**config.mk**
```make
export PLATFORM = ihp-sg13g2
export DESIGN_NAME = banco_registros_param_flat
export DESIGN_NICKNAME = d
export VERILOG_FILES = /design/src/rtl/bdr_pkg.sv /design/src/rtl/bdr_if.sv /design/src/rtl/bdr_byte_merge.sv /design/src/rtl/banco_registros_param.sv /design/src/flat_wrapper.sv
export SDC_FILE = /design/constraint.sdc
export NUM_CORES = 2
export LEC_CHECK = 0
export BUFFER_PORTS_ARGS = -buffer_cell sg13g2_buf_2
export CAP_MARGIN = 20
export CORE_MARGIN = 30
export CORE_UTILIZATION = 50
export DETAILED_ROUTE_END_ITERATION = 7
export PLACE_DENSITY = 0.67
export SLEW_MARGIN = 20
export SYNTH_ARGS = -nofsm -noshare
export SYNTH_HDL_FRONTEND = slang
export SYNTH_SLANG_ARGS = --single-unit
export TNS_END_PERCENT = 100
```
**constraint.sdc**
```tcl
create_clock -name clk -period 32.7 [get_ports clk]
set_input_delay 6.54 -clock clk [delete_from_list [all_inputs] [get_ports clk]]
set_output_delay 6.54 -clock clk [all_outputs]
set_load 0.01 [all_outputs]
```
**src/rtl/bdr_pkg.sv**
```systemverilog
// Shared constants for the parametrised register bank: default geometry and the
// address that reads as zero.
package bdr_pkg;
   localparam int DEF_DATA_W = 32;
   localparam int DEF_ADDR_W = 5;
   localparam int BYTES      = DEF_DATA_W / 8;
   localparam int ZERO_ADDR  = 0;
endpackage

```
**src/rtl/bdr_if.sv**
```systemverilog
// Decode/writeback bus of the register bank: two read addresses and data,
// two retire lanes with byte enables, and the same-register write flag.
interface bdr_if
   import bdr_pkg::*;
#(
   parameter int DATA_W = DEF_DATA_W,
   parameter int ADDR_W = DEF_ADDR_W
);
   logic [ADDR_W-1:0]   RR1;
   logic [ADDR_W-1:0]   RR2;
   logic [ADDR_W-1:0]   WriteRg0;
   logic [DATA_W-1:0]   WriteData0;
   logic                RegWrite0;
   logic [DATA_W/8-1:0] ByteEn0;
   logic [ADDR_W-1:0]   WriteRg1;
   logic [DATA_W-1:0]   WriteData1;
   logic                RegWrite1;
   logic [DATA_W/8-1:0] ByteEn1;
   logic [DATA_W-1:0]   RD1;
   logic [DATA_W-1:0]   RD2;
   logic                WrConflict;

   modport master (
      output RR1, RR2,
      output WriteRg0, WriteData0, RegWrite0, ByteEn0,
      output WriteRg1, WriteData1, RegWrite1, ByteEn1,
      input  RD1, RD2, WrConflict
   );

   modport slave (
      input  RR1, RR2,
      input  WriteRg0, WriteData0, RegWrite0, ByteEn0,
      input  WriteRg1, WriteData1, RegWrite1, ByteEn1,
      output RD1, RD2, WrConflict
   );
endinterface

```
**src/rtl/bdr_byte_merge.sv**
```systemverilog
// Byte-wise merge of two write lanes over an old word; lane 1 wins on bytes
// both lanes enable. Shared by the storage rows and the read bypass.
module bdr_byte_merge
   import bdr_pkg::*;
#(
   parameter int NBYTES = BYTES
) (
   input  logic [NBYTES*8-1:0] old_word,
   input  logic [NBYTES*8-1:0] data0,
   input  logic [NBYTES-1:0]   be0,
   input  logic                hit0,
   input  logic [NBYTES*8-1:0] data1,
   input  logic [NBYTES-1:0]   be1,
   input  logic                hit1,
   output logic [NBYTES*8-1:0] merged
);
   always_comb begin
      merged = old_word;
      for (int i = 0; i < NBYTES; i++) begin
         if (hit0 && be0[i]) merged[8*i +: 8] = data0[8*i +: 8];
         if (hit1 && be1[i]) merged[8*i +: 8] = data1[8*i +: 8];
      end
   end
endmodule

```
**src/rtl/banco_registros_param.sv**
```systemverilog
// Two-read / two-write register bank with per-byte enables, write-first bypass,
// optional hardwired-zero register 0 and optional registered read ports.
module banco_registros_param
   import bdr_pkg::*;
#(
   parameter int DATA_W   = DEF_DATA_W,
   parameter int ADDR_W   = DEF_ADDR_W,
   parameter int READ_LAT = 0,
   parameter int ZERO_R0  = 1
) (
   input logic clk,
   input logic rst,
   bdr_if.slave bus
);
   localparam int DEPTH = 2 ** ADDR_W;
   localparam int NB    = DATA_W / 8;

   logic [DATA_W-1:0] regs     [0:DEPTH-1];
   logic [DATA_W-1:0] row_next [0:DEPTH-1];
   logic              wr0_en, wr1_en, conflict_p0;
   logic              zero0, zero1;
   logic [DATA_W-1:0] rd1_p0, rd2_p0, rd1_p1, rd2_p1;
   logic              conflict_p1;

   // A lane only writes when some byte is enabled and the target is not the zero register.
   assign zero0       = (ZERO_R0 != 0) && (bus.WriteRg0 == ADDR_W'(ZERO_ADDR));
   assign zero1       = (ZERO_R0 != 0) && (bus.WriteRg1 == ADDR_W'(ZERO_ADDR));
   assign wr0_en      = bus.RegWrite0 && (|bus.ByteEn0) && !zero0;
   assign wr1_en      = bus.RegWrite1 && (|bus.ByteEn1) && !zero1;
   assign conflict_p0 = wr0_en && wr1_en && (bus.WriteRg0 == bus.WriteRg1);

   for (genvar r = 0; r < DEPTH; r++) begin : g_row
      bdr_byte_merge #(.NBYTES(NB)) u_merge (
         .old_word (regs[r]),
         .data0    (bus.WriteData0),
         .be0      (bus.ByteEn0),
         .hit0     (wr0_en && (bus.WriteRg0 == ADDR_W'(r))),
         .data1    (bus.WriteData1),
         .be1      (bus.ByteEn1),
         .hit1     (wr1_en && (bus.WriteRg1 == ADDR_W'(r))),
         .merged   (row_next[r])
      );
   end

   // Stage p0: write-first bypass on each read port.
   bdr_byte_merge #(.NBYTES(NB)) u_byp1 (
      .old_word (regs[bus.RR1]),
      .data0    (bus.WriteData0),
      .be0      (bus.ByteEn0),
      .hit0     (wr0_en && (bus.WriteRg0 == bus.RR1)),
      .data1    (bus.WriteData1),
      .be1      (bus.ByteEn1),
      .hit1     (wr1_en && (bus.WriteRg1 == bus.RR1)),
      .merged   (rd1_p0)
   );

   bdr_byte_merge #(.NBYTES(NB)) u_byp2 (
      .old_word (regs[bus.RR2]),
      .data0    (bus.WriteData0),
      .be0      (bus.ByteEn0),
      .hit0     (wr0_en && (bus.WriteRg0 == bus.RR2)),
      .data1    (bus.WriteData1),
      .be1      (bus.ByteEn1),
      .hit1     (wr1_en && (bus.WriteRg1 == bus.RR2)),
      .merged   (rd2_p0)
   );

   // Stage p1: storage, registered read data and conflict flag.
   always_ff @(posedge clk or posedge rst) begin
      if (rst) begin
         for (int i = 0; i < DEPTH; i++) regs[i] <= '0;
         rd1_p1      <= '0;
         rd2_p1      <= '0;
         conflict_p1 <= 1'b0;
      end else begin
         for (int i = 0; i < DEPTH; i++) regs[i] <= row_next[i];
         rd1_p1      <= rd1_p0;
         rd2_p1      <= rd2_p0;
         conflict_p1 <= conflict_p0;
      end
   end

   assign bus.RD1        = (READ_LAT != 0) ? rd1_p1 : rd1_p0;
   assign bus.RD2        = (READ_LAT != 0) ? rd2_p1 : rd2_p0;
   assign bus.WrConflict = conflict_p1;
endmodule

```
**src/flat_wrapper.sv**
```systemverilog
// flat-port wrapper written by rule: the top's interface ports become plain ports
module banco_registros_param_flat import bdr_pkg::*;
#(
   parameter int DATA_W   = DEF_DATA_W,
   parameter int ADDR_W   = DEF_ADDR_W,
   parameter int READ_LAT = 0,
   parameter int ZERO_R0  = 1
)
  (clk, rst, bus_RR1, bus_RR2, bus_WriteRg0, bus_WriteData0, bus_RegWrite0, bus_ByteEn0, bus_WriteRg1, bus_WriteData1, bus_RegWrite1, bus_ByteEn1, bus_RD1, bus_RD2, bus_WrConflict);
  bdr_if #(.DATA_W(DATA_W), .ADDR_W(ADDR_W)) bus_i ();
  input logic clk;
  input logic rst;
  input wire logic [$bits(bus_i.RR1)-1:0] bus_RR1;
  input wire logic [$bits(bus_i.RR2)-1:0] bus_RR2;
  input wire logic [$bits(bus_i.WriteRg0)-1:0] bus_WriteRg0;
  input wire logic [$bits(bus_i.WriteData0)-1:0] bus_WriteData0;
  input wire logic [$bits(bus_i.RegWrite0)-1:0] bus_RegWrite0;
  input wire logic [$bits(bus_i.ByteEn0)-1:0] bus_ByteEn0;
  input wire logic [$bits(bus_i.WriteRg1)-1:0] bus_WriteRg1;
  input wire logic [$bits(bus_i.WriteData1)-1:0] bus_WriteData1;
  input wire logic [$bits(bus_i.RegWrite1)-1:0] bus_RegWrite1;
  input wire logic [$bits(bus_i.ByteEn1)-1:0] bus_ByteEn1;
  output wire logic [$bits(bus_i.RD1)-1:0] bus_RD1;
  output wire logic [$bits(bus_i.RD2)-1:0] bus_RD2;
  output wire logic [$bits(bus_i.WrConflict)-1:0] bus_WrConflict;
  assign bus_i.RR1 = bus_RR1;
  assign bus_i.RR2 = bus_RR2;
  assign bus_i.WriteRg0 = bus_WriteRg0;
  assign bus_i.WriteData0 = bus_WriteData0;
  assign bus_i.RegWrite0 = bus_RegWrite0;
  assign bus_i.ByteEn0 = bus_ByteEn0;
  assign bus_i.WriteRg1 = bus_WriteRg1;
  assign bus_i.WriteData1 = bus_WriteData1;
  assign bus_i.RegWrite1 = bus_RegWrite1;
  assign bus_i.ByteEn1 = bus_ByteEn1;
  assign bus_RD1 = bus_i.RD1;
  assign bus_RD2 = bus_i.RD2;
  assign bus_WrConflict = bus_i.WrConflict;
  banco_registros_param #(.DATA_W(DATA_W), .ADDR_W(ADDR_W), .READ_LAT(READ_LAT), .ZERO_R0(ZERO_R0)) u_core (.clk(clk), .rst(rst), .bus(bus_i));
endmodule
```
# [After elaboration in Yosys (flattened, before gate mapping)]
# Cells that the tools add are included.
[totals] reg_bits=1025 in_bits=96 out_inout_bits=65 wordCells=958
[classes] reduce_logical=480 n_lt_le_gt_ge=2 n_eq_ne=67 muxes=278 bitwise_logic=2
[op_table] cell="two-way mux 8 bit" n=272
[op_table] cell="logical AND 1 bit" n=346
[op_table] cell="binary-select mux 32 bit (select 5 bit)" n=2
[op_table] cell="nonzero test 2 bit" n=128
[op_table] cell="equality test 5 bit (second input constant)" n=32
[op_table] cell="two-way mux 32 bit" n=4
[op_table] cell="equality test 5 x 4 -> 1 bit (second input constant)" n=16
[op_table] cell="equality test 5 x 3 -> 1 bit (second input constant)" n=8
[op_table] cell="equality test 5 bit" n=5
[op_table] cell="equality test 5 x 2 -> 1 bit (second input constant)" n=4
[op_table] cell="greater-or-equal comparator 6 bit (second input constant)" n=2
[op_table] cell="inverter 5 -> 6 bit" n=2
[op_table] cell="equality test 5 x 1 -> 1 bit (second input constant)" n=2
[op_table] cell="logical NOT 5 bit" n=2
[op_table] cell="OR reduction 4 bit" n=2
[op_table] cell="logical NOT 1 bit" n=2

# [Logic depth before layout (Yosys ltp)]
[logic_depth] depth_word=7 ltp_mapped=11 depth_no_buf=6

# [Modules after synthesis]
# A second synthesis with hierarchy kept.
[hier_totals] hier_cells=5092 area_unflattened_um2=124572.3
[modules_own_cells] mod="banco_registros_param" instances=1 seq_area_each_um2=50213.5 cells_each=2644 area_each_um2=82623.4
[modules_own_cells] mod="bdr_byte_merge" instances=34 seq_area_each_um2=0.0 cells_each=72 area_each_um2=1233.8

# [Least setup slack after synthesis]
# Ideal clock, no wire load.
[synth_timing] path_kind="input to output" startpoint="input bus_RR2[2]" endpoint="output bus_RD2[12]" cell_stages=8 n_path_buf=4 setup_slack_ps=18489 arrival_ps=7671 cell_sequence="buf_2 -> buf_8 -> buf_4 -> buf_4 -> mux4_1 -> mux4_1 -> a221oi_1 -> o21ai_1"
[synth_between] elab_chain_cells=6 elab_cells_between_ends=12 cone_classes="eq/ne (2); mux (5); bitwise (1); reduce/logical (4)"
[synth_lines] item="start: declaration" line_no="flat_wrapper.sv:14" text="input wire logic [$bits(bus_i.RR2)-1:0] bus_RR2;"
[synth_lines] item="inverter 5 -> 6 bit (not written as such)" line_no="banco_registros_param.sv:58" text=".old_word (regs[bus.RR2]),"
[synth_lines] item="binary-select mux 32 bit (select 5 bit)" line_no="banco_registros_param.sv:58"
[synth_lines] item="two-way mux 32 bit (not written as such) (2 in series)" line_no="banco_registros_param.sv:58"
[synth_lines] item="two-way mux 8 bit" line_no="bdr_byte_merge.sv:20" text="if (hit0 && be0[i]) merged[8*i +: 8] = data0[8*i +: 8];"
[synth_lines] item="two-way mux 8 bit (*)" line_no="bdr_byte_merge.sv:21" text="if (hit1 && be1[i]) merged[8*i +: 8] = data1[8*i +: 8];"
[synth_lines] item="end: declaration" line_no="flat_wrapper.sv:24" text="output wire logic [$bits(bus_i.RD2)-1:0] bus_RD2;"
# Mark *: on every way between the ends. The rest lies on a longest branch, timed or not. The select of a mux whose other input is x is not followed.

# [Worst setup path in the final report]
[layout_timing] startpoint="input bus_RR1[1]" endpoint="output bus_RD1[24]"
[layout_between] elab_chain_cells=6 elab_cells_between_ends=12 cone_classes="eq/ne (2); mux (5); bitwise (1); reduce/logical (4)"
[layout_lines] item="start: declaration" line_no="flat_wrapper.sv:13" text="input wire logic [$bits(bus_i.RR1)-1:0] bus_RR1;"
[layout_lines] item="inverter 5 -> 6 bit (not written as such)" line_no="banco_registros_param.sv:47" text=".old_word (regs[bus.RR1]),"
[layout_lines] item="binary-select mux 32 bit (select 5 bit)" line_no="banco_registros_param.sv:47"
[layout_lines] item="two-way mux 32 bit (not written as such) (2 in series)" line_no="banco_registros_param.sv:47"
[layout_lines] item="two-way mux 8 bit" line_no="bdr_byte_merge.sv:20"
[layout_lines] item="two-way mux 8 bit (*)" line_no="bdr_byte_merge.sv:21"
[layout_lines] item="end: declaration" line_no="flat_wrapper.sv:23" text="output wire logic [$bits(bus_i.RD1)-1:0] bus_RD1;"
# Marked as above.

==> impl_metrics.yaml <==
outcome:
  status: "finished with violations"
  violations: "fanout limit"
setup_path:
  crit-reg2reg-capture: "u_core.regs[2]"
  worst_ep_arrival_time_ns: 10.02
  timing.rr.start: "u_core.regs[2]"
  ff2ff_path_depth: 2
  critPathMaxFanout: 8
  r2r_slack_ns: 32.10
  worstSetupEndpointType: "primary output"
  required_ns: 26.16
  startpoint_type: "input pin"
  crit_type: "in2out"
routing:
  postRouteAntennaNets: 0
  num_vias: 49887
  metal2Wirelength_um: 154000
  avgViaCountPerCell: 8.54
  avgRoutedWirePerCell_um: 59.3
  drt_iter0_drc: 4000
  wl_metal3_um: 168000
  drt-pass1-iter-count: 7
  route.detailed.drc: 0
  metal4_length_um: 20900
  routed_wl_um: 347000
floorplan:
  tap_cells: 0
  core-area_um2: 250000
  rows: 132
  io_pins: 161
  initial_utilization: 0.503
  die-area_um2: 316000
  die_h_um: 562
  die_x_um: 562
cells_and_area:
  fin_cells: 5840
  n_fill_cell: 12822
  drive_above_1_share: 0.0786
  final_nets: 5930
  final_common_cell: "mux2_1"
  final_cell_mix: "mux2_1, dfrbpq_1, buf_1"
  syn_to_final_growth_pct: 4.19
sta:
  post-route-period-util: 0.506
  min_period_ns: 16.56
  rsz0062_at_grt: "no"
  tns_ns: 0
  skew_ns: 0
  slew_headroom: 0.565
  drv_fanout: 1
  setup_viol_count_final: 0
  finalHoldViolations: 0
  fmax_ghz: 0.0604
  drv_slew: 0
  worstMarginPinSlew_ns: 1.09
place:
  gp_congestion: 0.545
  dp_cells: 5658
  hpwlAfterDp_um: 259000
  io_buffers: 160
grt:
  overflow: 0
  grt_pass1_vias: 51276
  antenna_found_initial: 10
  grt_first_pass_wirelength_um: 480000
  grt_max_degree: 17
  grt_use_total: 0.136
clock_network:
  ctsRootBufferMaster: "buf_16"
  cts_buffers: 174
  ctsHtreeMaxLevel: 5
  cts_tree: "built"
  postCtsHoldBufs: 0
  path_clk_slew_ns: 0.02
  cts_setup_buffers: 0
  cts.path.max_buffers: 4
  clock_sinks: 993
  clock_latency_ns: 0.42
  cts_resized: 0
min_path:
  hold_depth: 1
  hp-class: "reg2reg"
  hold_start: "u_core.regs[459]"
  whs_endpoint: "u_core.regs[459]"
synth:
  yosysSeqAreaShare: 0.386
  syn_nets: 5686
  synth_comb_area_leader: "multiplexers"
  synth_compound_area_frac: 0.0332
  netlist_area_um2: 126000
  yosys.area_share.simple: 0.0518
  ys.flop_type: "dfrbpq_1"
  avgSynthCellArea_um2: 22.5
  ys_types: 37
  synthCells: 5590
  ys_ff_latch: 993
  synth_warnings: 1
  synth-xor-area-share: 0.00277
  synth_mux_area_frac: 0.447
power_and_ir_drop:
  p_per_area_nw_per_um2: 31.1
  total_power_mw: 4.08
  ir_drop_mv: 0.938
  p_comb_frac: 0.177
  p_switching_mw: 0.851
  p_seq_frac: 0.526
  power.share.clock: 0.297
  internal_power_mw: 3.23
  p_leak_nw: 8430
  swShare: 0.208
job:
  maxCapViolCount: 0
logic make-up after synthesis:
| group | count (synthesis) |
|---|---|
| xor gates and xnor gates | 24 |
| muxes | 2594 |
| DFF | 993 |
| buffers and inverters | 886 |
| AOI/OAI and AO/OA | 379 |
| and+or+nand+nor | 714 |
per-stage QoR:
stage	hold slack, ns	instance area (µm²)	util	worst slack (ns)
2_1_floorplan	0.307	126000	-	9.33
4_1_cts	0.332	131000	0.524	16.25
3_5_place_dp	0.322	123000	0.492	16.26
3_3_place_gp	0.322	123000	0.492	16.36
5_1_grt	0.345	131000	0.524	16.03
6_report	0.332	131000	0.524	16.14
worst max-delay path by stage:
stage | startpoint | end | slack (ns) | cells after the start
2_1_floorplan | rst | u_core.bus.WrConflict | 9.33 | 1
3_3_place_gp | bus_RR1[1] | bus_RD1[24] | 16.36 | 16
3_5_place_dp | bus_RR1[1] | bus_RD1[24] | 16.26 | 16
4_1_cts | bus_RR1[1] | bus_RD1[24] | 16.25 | 16
5_1_grt | bus_RR1[1] | bus_RD1[24] | 16.03 | 16
6_report | bus_RR1[1] | bus_RD1[24] | 16.14 | 16
cells in the mapped netlist, drive strengths merged, types with 15 or more instances:
master  number  area share
buf        842       0.077
nand4       27      0.0023
nor3        52      0.0056
mux2      2132        0.31
or2         23      0.0017
inv         44      0.0019
and2        23      0.0017
xor2        18      0.0021
nand3       32      0.0023
a21oi       43      0.0031
dfrbpq     993        0.39
nor4        15      0.0016
nor2b       57      0.0041
nand2b      49      0.0035
o21ai      129      0.0093
nand2      222       0.015
nor2       182       0.011
a22oi      100      0.0086
mux4       462        0.14
a221oi      94       0.011
power groups by stage:
stage | clock network (mW) | logic, mW | registers [mW]
after floorplan | 0 | 0.570 | 2.20
after global placement | 0 | 0.695 | 2.15
after detailed placement | 0 | 0.706 | 2.15
after CTS | 1.20 | 0.713 | 2.14
after global routing | 1.24 | 0.766 | 2.17
final | 1.21 | 0.723 | 2.15
per-layer routing:
metal / share of wire / GRT usage
Metal5: 0.011 / 0.00454
Metal4: 0.060 / 0.0128
Metal3: 0.48 / 0.239
Metal2: 0.44 / 0.292
critical path, cell delays in order:
cell and delay [ns]:
buf_2 0.13, buf_1 0.18, buf_1 0.24, buf_1 0.26, buf_1 0.40, buf_1 0.36, buf_1 0.34, buf_1 0.31
buf_1 0.33, mux4_1 0.30, nor2b_1 0.08, a21oi_1 0.07, a22oi_1 0.10, a21oi_1 0.15, o21ai_1 0.11, buf_2 0.11
cell type report:
| class | count | area (µm²) | area share |
|---|---|---|---|
| flip-flops and latches | 993 | 48600 | 0.371 |
| multi-input cells | 3711 | 67300 | 0.513 |
| clock buffers | 178 | 8070 | 0.0615 |
| repair buffers | 910 | 6890 | 0.0525 |
| diodes | 3 | 16.3 | 0.000124 |
| inverters | 44 | 240 | 0.00183 |
| clock inverters | 1 | 5.44 | 0.0000415 |
state kept, by name (all words and copies together) (netlist names):
name	count
u_core.bus.WrConflict	1
u_core.regs	992
No activity file was read; power rests on OpenSTA's default activity.
